File: config.mk
export PLATFORM = asap7
export DESIGN_NAME = conv_tuser_gen
export DESIGN_NICKNAME = d
export VERILOG_FILES = /design/src/rtl/conv_stream_pkg.sv /design/src/rtl/axis_pipe_reg.sv /design/src/rtl/conv_tuser_gen.sv
export SDC_FILE = /design/constraint.sdc
export NUM_CORES = 1
export LEC_CHECK = 0
export BUFFER_PORTS_ARGS = -buffer_cell BUFx2_ASAP7_75t_R
export CAP_MARGIN = 0
export CELL_PAD_IN_SITES_DETAIL_PLACEMENT = 1
export CELL_PAD_IN_SITES_GLOBAL_PLACEMENT = 2
export CORE_MARGIN = 2
export CORE_UTILIZATION = 35
export CORNER = BC
export CTS_CLUSTER_DIAMETER = 25
export DETAILED_ROUTE_END_ITERATION = 8
export PLACE_DENSITY = 0.73
export SLEW_MARGIN = 5
export SYNTH_ARGS = -nofsm -noshare
export SYNTH_HDL_FRONTEND = slang
export SYNTH_SLANG_ARGS = --single-unit
File: constraint.sdc
# times in ps, capacitances in fF
create_clock -name aclk -period 350 [get_ports aclk]
set_clock_uncertainty 10 [all_clocks]
set_input_delay 52.5 -clock aclk [delete_from_list [all_inputs] [get_ports aclk]]
set_output_delay 52.5 -clock aclk [all_outputs]
set_load 2 [all_outputs]
File: src/rtl/conv_stream_pkg.sv
// Shared types and TUSER bit positions for the conv-in AXI-Stream path.
// Field widths here define the config header layout decoded by conv_tuser_gen.
package conv_stream_pkg;

  localparam int unsigned DATA_W   = 64;
  localparam int unsigned KW2_W    = 3;
  localparam int unsigned COLS_W   = 10;
  localparam int unsigned CIN_W    = 10;
  localparam int unsigned BLOCKS_W = 10;

  // TUSER layout of the conv-in stream, mirrored from params.v
  localparam int unsigned I_IS_CONFIG         = 0;
  localparam int unsigned I_IS_CIN_LAST       = 1;
  localparam int unsigned I_IS_COLS_1_K2      = 2;
  localparam int unsigned I_KW2               = 3;
  localparam int unsigned TUSER_WIDTH_CONV_IN = I_KW2 + KW2_W;

  typedef enum logic {
    S_CFG,
    S_RUN
  } state_t;

  // Header word layout, low bits first: kw2, cols_1, cin_1, blocks_1
  typedef struct packed {
    logic [BLOCKS_W-1:0] blocks_1;
    logic [CIN_W-1:0]    cin_1;
    logic [COLS_W-1:0]   cols_1;
    logic [KW2_W-1:0]    kw2;
  } cfg_t;

endpackage

File: src/rtl/axis_pipe_reg.sv
// One-stage valid/ready register slice with a global clock enable.
// Ready is combinational so a full slice can accept a beat in the same cycle it drains.
module axis_pipe_reg #(
  parameter int unsigned WIDTH = 8
) (
  input  logic             clk,
  input  logic             rst_n,
  input  logic             en,
  input  logic             in_valid,
  output logic             in_ready_c,
  input  logic [WIDTH-1:0] in_payload,
  output logic             out_valid,
  input  logic             out_ready,
  output logic [WIDTH-1:0] out_payload
);

  assign in_ready_c = en & (~out_valid | out_ready);

  always_ff @(posedge clk or negedge rst_n) begin
    if (!rst_n) begin
      out_valid   <= 1'b0;
      out_payload <= '0;
    end else if (in_valid & in_ready_c) begin
      out_valid   <= 1'b1;
      out_payload <= in_payload;
    end else if (en & out_ready) begin
      out_valid <= 1'b0;
    end
  end

endmodule

File: src/rtl/conv_tuser_gen.sv
// Tags the conv-in stream with TUSER flags: a config header beat followed by
// image beats in cin-innermost, column, row-block order; TLAST on the final beat.
module conv_tuser_gen
  import conv_stream_pkg::*;
#(
  parameter int unsigned WORD_WIDTH  = DATA_W,
  parameter int unsigned BITS_COLS   = COLS_W,
  parameter int unsigned BITS_CIN    = CIN_W,
  parameter int unsigned BITS_BLOCKS = BLOCKS_W,
  parameter int unsigned TUSER_WIDTH = TUSER_WIDTH_CONV_IN,
  parameter int unsigned BITS_KW2    = KW2_W
) (
  input  logic                   aclk,
  input  logic                   aresetn,
  input  logic                   aclken,
  input  logic                   s_valid,
  output logic                   s_ready,
  input  logic [WORD_WIDTH-1:0]  s_data,
  output logic                   m_valid,
  input  logic                   m_ready,
  output logic [WORD_WIDTH-1:0]  m_data,
  output logic [TUSER_WIDTH-1:0] m_user,
  output logic                   m_last,
  output logic                   cfg_err
);

  localparam int unsigned CMP_W = BITS_COLS + 1;
  localparam int unsigned PAY_W = 1 + TUSER_WIDTH + WORD_WIDTH;

  state_t                 state, state_n;
  cfg_t                   cfg_q, cfg_n, hdr;
  logic [BITS_CIN-1:0]    cin, cin_n;
  logic [BITS_COLS-1:0]   col, col_n;
  logic [BITS_BLOCKS-1:0] blk, blk_n;
  logic                   err_q, err_n;
  logic                   xfer;
  logic                   cin_last, col_last, blk_last;
  logic [CMP_W-1:0]       k2_col;
  logic [TUSER_WIDTH-1:0] user_c;
  logic                   last_c;

  assign xfer = s_valid & s_ready;

  always_comb begin
    hdr          = '0;
    hdr.kw2      = KW2_W'(s_data[0 +: BITS_KW2]);
    hdr.cols_1   = COLS_W'(s_data[BITS_KW2 +: BITS_COLS]);
    hdr.cin_1    = CIN_W'(s_data[BITS_KW2 + BITS_COLS +: BITS_CIN]);
    hdr.blocks_1 = BLOCKS_W'(s_data[BITS_KW2 + BITS_COLS + BITS_CIN +: BITS_BLOCKS]);
  end

  assign cin_last = (cin == BITS_CIN'(cfg_q.cin_1));
  assign col_last = (col == BITS_COLS'(cfg_q.cols_1));
  assign blk_last = (blk == BITS_BLOCKS'(cfg_q.blocks_1));
  // Widened so kw2 > cols_1 yields an unreachable column instead of wrapping
  assign k2_col   = CMP_W'(cfg_q.cols_1) - CMP_W'(cfg_q.kw2);

  always_comb begin
    state_n = state;
    cfg_n   = cfg_q;
    err_n   = err_q;
    cin_n   = cin;
    col_n   = col;
    blk_n   = blk;
    user_c  = '0;
    last_c  = 1'b0;
    case (state)
      S_CFG: begin
        user_c[I_IS_CONFIG]        = 1'b1;
        user_c[I_KW2 +: BITS_KW2]  = BITS_KW2'(hdr.kw2);
        if (xfer) begin
          cfg_n   = hdr;
          err_n   = (hdr.cols_1 < COLS_W'(hdr.kw2));
          state_n = S_RUN;
          cin_n   = '0;
          col_n   = '0;
          blk_n   = '0;
        end
      end
      S_RUN: begin
        user_c[I_KW2 +: BITS_KW2]  = BITS_KW2'(cfg_q.kw2);
        user_c[I_IS_CIN_LAST]      = cin_last;
        user_c[I_IS_COLS_1_K2]     = (CMP_W'(col) == k2_col) & ~err_q;
        last_c                     = cin_last & col_last & blk_last;
        if (xfer) begin
          if (!cin_last) begin
            cin_n = cin + BITS_CIN'(1);
          end else begin
            cin_n = '0;
            if (!col_last) begin
              col_n = col + BITS_COLS'(1);
            end else begin
              col_n = '0;
              if (!blk_last) begin
                blk_n = blk + BITS_BLOCKS'(1);
              end else begin
                blk_n   = '0;
                state_n = S_CFG;
              end
            end
          end
        end
      end
      default: state_n = S_CFG;
    endcase
  end

  always_ff @(posedge aclk or negedge aresetn) begin
    if (!aresetn) begin
      state <= S_CFG;
      cfg_q <= '0;
      err_q <= 1'b0;
      cin   <= '0;
      col   <= '0;
      blk   <= '0;
    end else if (aclken) begin
      state <= state_n;
      cfg_q <= cfg_n;
      err_q <= err_n;
      cin   <= cin_n;
      col   <= col_n;
      blk   <= blk_n;
    end
  end

  assign cfg_err = err_q;

  axis_pipe_reg #(
    .WIDTH(PAY_W)
  ) u_pipe (
    .clk        (aclk),
    .rst_n      (aresetn),
    .en         (aclken),
    .in_valid   (s_valid),
    .in_ready_c (s_ready),
    .in_payload ({last_c, user_c, s_data}),
    .out_valid  (m_valid),
    .out_ready  (m_ready),
    .out_payload({m_last, m_user, m_data})
  );

endmodule

==> results.yml, run 1 <==
outcome:
  outcome: "completed"
setup_path:
  crit_start: "cin[4]"
  crit_fanout: 17
  worstPathArrival_ps: 326
  rr_startpoint: "cin[4]"
  cpMaxStageDelayCell: "DFFASRHQNx1"
  crit_path_start_kind: "register"
  critical_path_class: "register to register"
  critPathRequiredTime_ps: 388
  cp_slowest_stage_delay_ps: 55
  rrSetupSlack_ps: 62
  path_cells: "XNOR2x2 -> AND4x1 -> AND4x2 -> OAI21x1 -> OR5x1 -> XOR2x2 -> AND2x2"
  critPathCaptureType: "register"
synth:
  synth.area.top_cells: "DFFASRHQNx1, AO21x1, AND2x2"
  yosys.area.top_type: "DFFASRHQNx1"
  yosysSeqAreaShare_pct: 52.5
  syn_area_um2: 98.8
  syn_inst: 659
  syn_area_per_cell_um2: 0.150
  ys_warn_count: 1
  postSynthRegisterBits: 137
  yosysTopAreaCellShare_pct: 52.5
  yosysUniqueCellTypes: 34
global_routing:
  track_usage_pct: 6.31
  gr-total-overflow: 0
  grt_pass1_wl_mm: 3.52
  grt_max_degree: 53
  grt_pass1_vias: 6547
worst_hold_path:
  hp-class: "primary input to async pin"
placed_design:
  portBuffers: 142
  place.gp.congestion: 0.536
  hpwl_mm: 1.61
die:
  dieArea_um2: 433
  rows: 61
  ioPinCount: 143
  die_y_um: 20.8
  start_util_pct: 35.8
  core_area_um2: 276
  die_w_um: 20.8
cells_and_area:
  nets: 1046
  syn2layout_area_growth_pct: 27.0
  fill_cells: 1829
  drive_above_1_share_pct: 37.7
  n_antenna_cell: 0
pwr:
  p_switching_w: 0.000490
  p_per_area_mw_per_mm2: 12500
  combinationalPowerShare_pct: 22.2
  pwr-share-clk_pct: 38.0
  vdd_drop_max_v: 0.00380
  internal_power_w: 0.00108
  p_leak_nw: 66.3
  sequentialPowerShare_pct: 39.8
  sw_frac_of_total_pct: 31.3
sta:
  holdWs_ps: 0.595
  slew_viol_final: 0
  finalCritPeriodShare_pct: 82.3
  hold_violations: 0
  rsz0062_at_grt: "false"
  tns_ps: 0
  fin_crit_ps: 288
  relSlewSlack_pct: 54.7
  max_freq_mhz: 3470
  worstMarginPinSlew_ps: 145
  setup_viol: 0
drt:
  drt_first_pass_iters: 4
  post-route-drc-count: 0
  drt-initial-drc-count: 172
  antenna_left: 0
  avgRoutedWirePerCell_um: 2.01
  dr_wl_m4_um: 166
  via_per_inst: 6.13
  vias: 6808
  wl_m2_um: 964
  m3_length_mm: 1.01
  routed_wl_mm: 2.23
clock_tree:
  numCtsBuffers: 17
  tritoncts: "done"
  hold_buffers: 33
  clkTransAtPathRegs_ps: 13
  clkSinkCount: 137
  cts_resized: 0
  cts_root_buffer: "BUFx4"
  h-tree-depth: 4
  post-cts-setup-buffers: 0
  insertion_delay_ps: 64
  clk_path_buf_depth: 2
run:
  cap_violations: 0
critical path, delay by kind of cell (launching register included):
family | cells | cell delay [ps]
AO/OA/AOI/OAI | 1 | 36
AND/OR/NAND/NOR | 4 | 115
XOR/XNOR | 2 | 53
flip-flops | 1 | 55
cell usage after synthesis, drive strengths merged:
| cell type | n |
|---|---|
| AND2 | 73 |
| AND3 | 14 |
| AND4 | 16 |
| AND5 | 3 |
| AO21 | 111 |
| AO211 | 1 |
| AO22 | 1 |
| AO221 | 1 |
| AO222 | 1 |
| AO32 | 3 |
| AOI21 | 8 |
| BUF | 34 |
| DFFASRHQN | 137 |
| FA | 1 |
| INV | 94 |
| MAJ | 2 |
| NAND2 | 18 |
| NOR2 | 35 |
| OA21 | 11 |
| OA211 | 6 |
| OAI21 | 18 |
| OR2 | 5 |
| OR3 | 10 |
| OR4 | 6 |
| OR5 | 5 |
| TIEHI | 1 |
| XNOR2 | 35 |
| XOR2 | 9 |
metrics by stage:
stage          setup WS [ps]  util (%)  total power, W  instances  area, µm²
6_report                61.8      45.5         0.00157       1111        126
5_1_grt                 52.1      45.5         0.00162       1111        126
4_1_cts                 60.5      45.2         0.00158       1098        125
3_5_place_dp            65.6      42.4        0.000975       1033        117
3_3_place_gp            69.0      42.4        0.000974       1033        117
2_1_floorplan           94.3         -        0.000858        795        105
cells in the final DEF, fill, tap and decap left out, drive strengths merged, types with 2 or more instances in the layout:
cell       synthesis  final
BUF               34    214
DFFASRHQN        137    137
TIEHI              1    137
AO21             111    111
INV               94    106
AND2              73     73
NOR2              35     35
XNOR2             35     35
NAND2             18     18
OAI21             18     18
AND4              16     16
AND3              14     14
OA21              11     11
OR3               10     10
XOR2               9      9
AOI21              8      8
OA211              6      6
OR4                6      6
OR2                5      5
OR5                5      5
AO32               3      3
AND5               3      3
MAJ                2      2
CKINVDC            0      2
routing by layer:
| metal | global-route usage, % | up-vias | share of wire [%] |
|---|---|---|---|
| M3 | 11.4 | 272 | 45 |
| M2 | 14.8 | 3822 | 43 |
| M6 | 0 | 0 | 0 |
| M1 | - | 2624 | - |
| M5 | 2.32 | 0 | 4.1 |
| M7 | 0 | - | 0 |
| M4 | 2.60 | 90 | 7.4 |
state kept, by name, summed over array words and instances, names as in the netlist:
register            flops
cfg_q                  33
cfg_err                 1
col                    10
cin                    10
u_pipe.out_payload     71
blk                    10
u_pipe.out_valid        1
state                   1
layout make-up:
| cell class | count | area, µm² | area share, % |
|---|---|---|---|
| clock buffers | 18 | 3.60 | 2.87 |
| clock inverters | 14 | 1.76 | 1.41 |
| inverters | 94 | 4.11 | 3.27 |
| multi-input cells | 393 | 40.1 | 31.9 |
| flip-flops and latches | 137 | 51.9 | 41.4 |
| well taps | 122 | 3.56 | 2.83 |
| tie cells | 137 | 5.99 | 4.77 |
| repair buffers | 196 | 14.5 | 11.6 |
logic make-up after synthesis:
| group | count (synthesis) | share of synthesized area (%) |
|---|---|---|
| buffers and inverters | 128 | 6.89 |
| AOI/OAI and AO/OA | 161 | 15.8 |
| adders and majority gates | 3 | 0.472 |
| and+or+nand+nor | 185 | 17.1 |
| other | 1 | 0.0443 |
| DFF | 137 | 52.5 |
| xor gates and xnor gates | 44 | 7.17 |
power by group through the flow:
stage | Sequential (W) | Clock (W) | Combinational [W]
after floorplan | 0.000630 | 0 | 0.000227
after global placement | 0.000634 | 0 | 0.000340
after detailed placement | 0.000635 | 0 | 0.000340
after CTS | 0.000624 | 0.000606 | 0.000350
after global routing | 0.000627 | 0.000627 | 0.000370
final | 0.000623 | 0.000595 | 0.000348
worst paths after layout:
path	endpoint	depth (start not counted)
min reg2reg	u_pipe.out_payload[69]	1
min in group aclk	u_pipe.out_payload[33]	3
max reg2reg	col[9]	7
max in group asynchronous	u_pipe.out_payload[19]	3
max	col[9]	7
min	u_pipe.out_payload[43]	2
(Power assumes the default switching activity.)
==> run 2, diff against run 1 <==
==> constraint.sdc (replaced) <==
# times in ps, capacitances in fF
create_clock -name aclk -period 290 [get_ports aclk]
set_clock_uncertainty 10 [all_clocks]
set_input_delay 43.5 -clock aclk [delete_from_list [all_inputs] [get_ports aclk]]
set_output_delay 43.5 -clock aclk [all_outputs]
set_load 2 [all_outputs]
==> run 2 against run 1 <==
Effect of this change: die area stayed put; flip-flop and latch count stayed put; cell area increased by 4.2%; non-clock buffer count up 72; combinational power grew 30%; clock-buffer cell count is 2 higher; sequential power rose by 20%; routed wire length grew 1.3%; clock power grew 23%; maximum frequency is 5.0% higher; largest cell class unchanged; highest routed layer unchanged.
==> results.yml, run 2 (synthesized netlist as in run 1, its figures left out) <==
outcome:
  outcome: "completed"
cells_and_area:
  layout_common_cells: "BUFx2, DFFASRHQNx1, TIEHIx1"
  regMostFlops: "u_pipe.out_payload"
  nets: 1118
  layout_commonest_cell: "BUFx2"
  reg_top3: "u_pipe.out_payload x71, cfg_q x33"
  syn2layout_area_growth_pct: 32.4
  largest_register_ffs: 71
  drive_above_1_share_pct: 41.9
  fill_cells: 1858
  post-route-util_pct: 47.5
  n_antenna_cell: 0
clock_tree:
  insertion_delay_ps: 64
  post-cts-setup-buffers: 0
  numCtsBuffers: 17
  clkTransAtPathRegs_ps: 13
  cts_root_buffer: "BUFx4"
  tritoncts: "done"
  h-tree-depth: 4
  clkSinkCount: 137
  cts_resized: 0
  clk_path_buf_depth: 2
  hold_buffers: 101
drt:
  wl_m2_um: 960
  post-route-drc-count: 0
  vias: 7127
  dr_wl_m4_um: 169
  drt-initial-drc-count: 144
  drt_first_pass_iters: 4
  antenna_left: 0
  m3_length_mm: 1.03
  routed_wl_mm: 2.26
  avgRoutedWirePerCell_um: 1.91
  via_per_inst: 6.02
die:
  die_y_um: 20.8
  rows: 61
  core_area_um2: 276
  die_w_um: 20.8
  dieArea_um2: 433
  ioPinCount: 143
  start_util_pct: 35.8
setup_path:
  cp-endpoint: "col[8]"
  critical_path_class: "register to register"
  r2r_cells: 8
  rrSetupSlack_ps: 16
  worstPathArrival_ps: 314
  crit_start: "cin[0]"
  rr_startpoint: "cin[0]"
  crit_path_start_kind: "register"
  timing.rr.end: "col[8]"
  crit_fanout: 9
  critPathCaptureType: "register"
  critPathRequiredTime_ps: 329
sta:
  setup_viol: 0
  hold_violations: 0
  tns_ps: 0
  fin_crit_ps: 274
  relSlewSlack_pct: 66.1
  max_freq_mhz: 3640
  rsz0062_at_grt: "false"
  slew_viol_final: 0
  finalCritPeriodShare_pct: 94.6
  worstMarginPinSlew_ps: 109
worst_hold_path:
  hp-class: "primary input to register"
run:
  cap_violations: 0
pwr:
  p_leak_nw: 70.7
  power_w: 0.00193
  vdd_drop_max_v: 0.00425
  p_per_area_mw_per_mm2: 14800
global_routing:
  track_usage_pct: 6.42
  grt_max_degree: 47
  grt_pass1_vias: 6990
  grt_pass1_wl_mm: 3.60
  gr-total-overflow: 0
placed_design:
  hpwl_mm: 1.63
  portBuffers: 142
  place.gp.congestion: 0.542
==> run 2: cell types whose count changed in the layout (fill, tap and decap cells not counted) <==
cell,previous run,this run
BUFx3,7,21
BUFx6f,2,4
INVx3,2,4
INVx5,7,6
BUFx8,0,1
INVx4,3,2
CKINVDCx5p33,2,0
BUFx12,1,2
BUFx2,187,243
==> run 2: worst min-delay path by stage <==
| stage | endpoint | slack, ps | depth (start not counted) | start |
|---|---|---|---|---|
| 3_3_place_gp | u_pipe.out_payload[67] | 29 | 1 | u_pipe.out_payload[67] |
| 6_report | u_pipe.out_payload[62] | 6 | 4 | s_data[62] |
| 4_1_cts | u_pipe.out_payload[63] | 0.4 | 4 | s_data[63] |
| 5_1_grt | u_pipe.out_payload[63] | 2 | 4 | s_data[63] |
| 3_5_place_dp | u_pipe.out_payload[69] | 30 | 1 | u_pipe.out_payload[69] |
| 2_1_floorplan | blk[0] | 17 | 0 | aresetn |
==> run 2: power by group <==
group | internal (W) | switching (W) | total, W | leakage, nW
clock | 0.000414 | 0.000318 | 0.000732 | 4.63
combinational | 0.000237 | 0.000214 | 0.000451 | 49.7
sequential | 0.000699 | 0.0000495 | 0.000748 | 16.3
==> run 2: worst max-delay path, stage by stage (launching register included) <==
cell         delay (ps)
DFFASRHQNx1          59
XNOR2x1              20
AND4x1               23
AND4x2               35
OAI21x1              23
BUFx3                27
OR4x1                32
NAND2x1               9
AND3x1               18
==> run 2: area by class of cell <==
type / count / area [µm²] / area share, %
multi-input combinational: 393 / 40.1 / 30.6
sequential: 137 / 51.9 / 39.7
inverter: 94 / 4.11 / 3.14
tie: 137 / 5.99 / 4.58
timing repair buffer: 268 / 20.1 / 15.4
clock buffer: 20 / 4.01 / 3.06
clock inverter: 12 / 1.08 / 0.824
tap: 122 / 3.56 / 2.72
==> run 2: per-layer routing <==
layer / part of all wire, % / track usage, % / vias up
M6: 0 / 0 / 0
M5: 4.4 / 2.09 / 0
M2: 43 / 14.6 / 3987
M7: 0 / 0 / -
M4: 7.5 / 2.86 / 99
M1: - / - / 2770
M3: 46 / 12.1 / 271
==> run 2: stage by stage <==
stage	std cells	hold WS [ps]	worst slack (ps)	area [µm²]
4_1_cts	1182	0.405	16.5	131
3_3_place_gp	1049	29.3	21.2	118
6_report	1183	5.94	15.5	131
2_1_floorplan	795	16.6	34.3	105
5_1_grt	1183	2.12	9.09	131
3_5_place_dp	1049	29.6	19.4	118
==> run 3, diff against run 2 <==
--- a/config.mk
+++ b/config.mk
@@ -15,6 +15,7 @@
 export CTS_CLUSTER_DIAMETER = 25
 export DETAILED_ROUTE_END_ITERATION = 8
 export PLACE_DENSITY = 0.73
+export RECOVER_POWER = 100
 export SLEW_MARGIN = 5
 export SYNTH_ARGS = -nofsm -noshare
 export SYNTH_HDL_FRONTEND = slang
==> run 3 against run 2 <==
Effect of this change: routed wire length hardly changed; maximum frequency is 1.4% lower; power hardly changed; highest routed layer unchanged; register-to-register slack worse by 4 ps; worst setup slack worse by 4.0 ps; cell count stayed put; first-iteration DRC count is 8.3% lower; flip-flop and latch count stayed put; global-route usage stayed put; clock-buffer cell count stayed put; sequential share of layout area is 0.12 points higher.
==> results.yml, run 3 (synthesized netlist as in run 1, its figures left out) <==
worst_hold_path:
  hp-class: "primary input to register"
  worstHoldEndpoint: "u_pipe.out_payload[62]"
  min-delay-start: "s_data[62]"
  hold_path_depth: 4
setup_path:
  path_cells: "XNOR2x1 -> AND4x1 -> AND4x2 -> OAI21x1 -> BUFx2 -> OR4x1 -> NAND2x1 -> AND3x1"
  rrSetupSlack_ps: 12
  r2r_cells: 8
  crit_path_start_kind: "register"
  crit_fanout: 9
  critical_path_class: "register to register"
  cpMaxStageDelayCell: "DFFASRHQNx1"
  rr_startpoint: "cin[0]"
  worstPathArrival_ps: 318
  critPathCaptureType: "register"
  critPathRequiredTime_ps: 329
  timing.rr.end: "col[8]"
  cp_slowest_stage_delay_ps: 59
die:
  ioPinCount: 143
  die_y_um: 20.8
  start_util_pct: 35.8
  core_area_um2: 276
  rows: 61
  dieArea_um2: 433
  die_w_um: 20.8
cells_and_area:
  layout.cells.non_filler: 1183
  largest_register_ffs: 71
  reg_top3: "u_pipe.out_payload x71, cfg_q x33"
  syn2layout_area_growth_pct: 32.0
  regMostFlops: "u_pipe.out_payload"
  postLayoutCellArea_um2: 130
  fill_cells: 1859
  layout_commonest_cell: "BUFx2"
  nets: 1118
  layout_common_cells: "BUFx2, DFFASRHQNx1, TIEHIx1"
  drive_above_1_share_pct: 41.9
  n_antenna_cell: 0
sta:
  hold_violations: 0
  fin_crit_ps: 278
  rsz0062_at_grt: "false"
  max_freq_mhz: 3590
  relSlewSlack_pct: 49.7
  finalCritPeriodShare_pct: 96.0
  holdWs_ps: 5.79
  setup_viol: 0
  slew_viol_final: 0
  tns_ps: 0
  worstMarginPinSlew_ps: 161
clock_tree:
  insertion_delay_ps: 64
  cts_root_buffer: "BUFx4"
  clk_path_buf_depth: 2
  numCtsBuffers: 17
  tritoncts: "done"
  clkTransAtPathRegs_ps: 13
  clkSinkCount: 137
  h-tree-depth: 4
  cts_resized: 0
drt:
  drt-initial-drc-count: 132
  m3_length_mm: 1.03
  antenna_left: 0
  vias: 7124
  post-route-drc-count: 0
  wl_m2_um: 963
  via_per_inst: 6.02
  avgRoutedWirePerCell_um: 1.91
  drt_first_pass_iters: 4
  routed_wl_mm: 2.26
  dr_wl_m4_um: 167
placed_design:
  place_area_um2: 118
  portBuffers: 142
  numPlacedInstances: 1049
  hpwl_mm: 1.63
  place.gp.congestion: 0.542
outcome:
  outcome: "completed"
global_routing:
  grt_pass1_vias: 6990
  gr-total-overflow: 0
  use_m2_pct: 14.6
  grt_max_degree: 47
  track_usage_pct: 6.42
  grt_pass1_wl_mm: 3.60
  m3_usage_pct: 12.1
  use_m4_pct: 2.86
  grt_busiest_layer: "M2"
pwr:
  power_w: 0.00193
  p_per_area_mw_per_mm2: 14800
  vdd_drop_max_v: 0.00425
  p_leak_nw: 70.0
run:
  cap_violations: 0
## run 3: changes by cell type in the layout (fill, tap and decap cells not counted)
| cell | previous run | this run |
|---|---|---|
| AND2x2 | 72 | 73 |
| BUFx3 | 21 | 12 |
| BUFx6f | 4 | 1 |
| BUFx2 | 243 | 255 |
| AND2x4 | 1 | 0 |
## run 3: worst max path at each step
stage | startpoint | end | slack (ps) | cells after the start
3_5_place_dp | cin[0] | col[8] | 19 | 8
2_1_floorplan | cin[0] | cin[9] | 34 | 7
5_1_grt | u_pipe.out_valid | blk[6] | 5 | 6
4_1_cts | cin[0] | col[8] | 16 | 8
6_report | cin[0] | col[8] | 12 | 8
3_3_place_gp | cin[0] | col[8] | 21 | 8
## run 3: routing by layer
metal / part of all wire, % / up-vias
M1: - / 2770
M2: 43 / 3991
M3: 45 / 264
M4: 7.4 / 99
M5: 4.4 / 0
M6: 0 / 0
M7: 0 / -
## run 3: repair_timing
item / 4_1_cts / 5_1_grt
setup buffers: 0 / 0
endpoints found under the hold margin: 141 / 1
hold buffers: 101 / 1
## run 3: cell type report
| cell class | count | area, µm² | area share [%] |
|---|---|---|---|
| clock buffers | 20 | 4.01 | 3.07 |
| tie cells | 137 | 5.99 | 4.59 |
| flip-flops and latches | 137 | 51.9 | 39.8 |
| clock inverters | 12 | 1.08 | 0.827 |
| repair buffers | 268 | 19.8 | 15.2 |
| inverters | 94 | 4.11 | 3.15 |
| well taps | 122 | 3.56 | 2.73 |
| multi-input cells | 393 | 40.0 | 30.7 |
## run 3: through the flow
stage	setup WS [ps]	utilization, %
floorplan	34.3	-
global placement	21.2	42.9
detailed placement	19.4	42.9
CTS	16.5	47.4
global route	4.59	47.3
finish	11.6	47.3
## run 3: critical path, delay by kind of cell, from the launching register on
kind	cells	cell delay [ps]
AO/OA/AOI/OAI	1	23
XOR/XNOR	1	21
buffers and inverters	1	31
flip-flops	1	59
AND/OR/NAND/NOR	5	119
## run 3: report_power, final
| group | internal, W | switching [W] | leakage [nW] |
|---|---|---|---|
| logic | 0.000236 | 0.000213 | 49.1 |
| clock network | 0.000414 | 0.000319 | 4.63 |
| registers | 0.000699 | 0.0000496 | 16.3 |
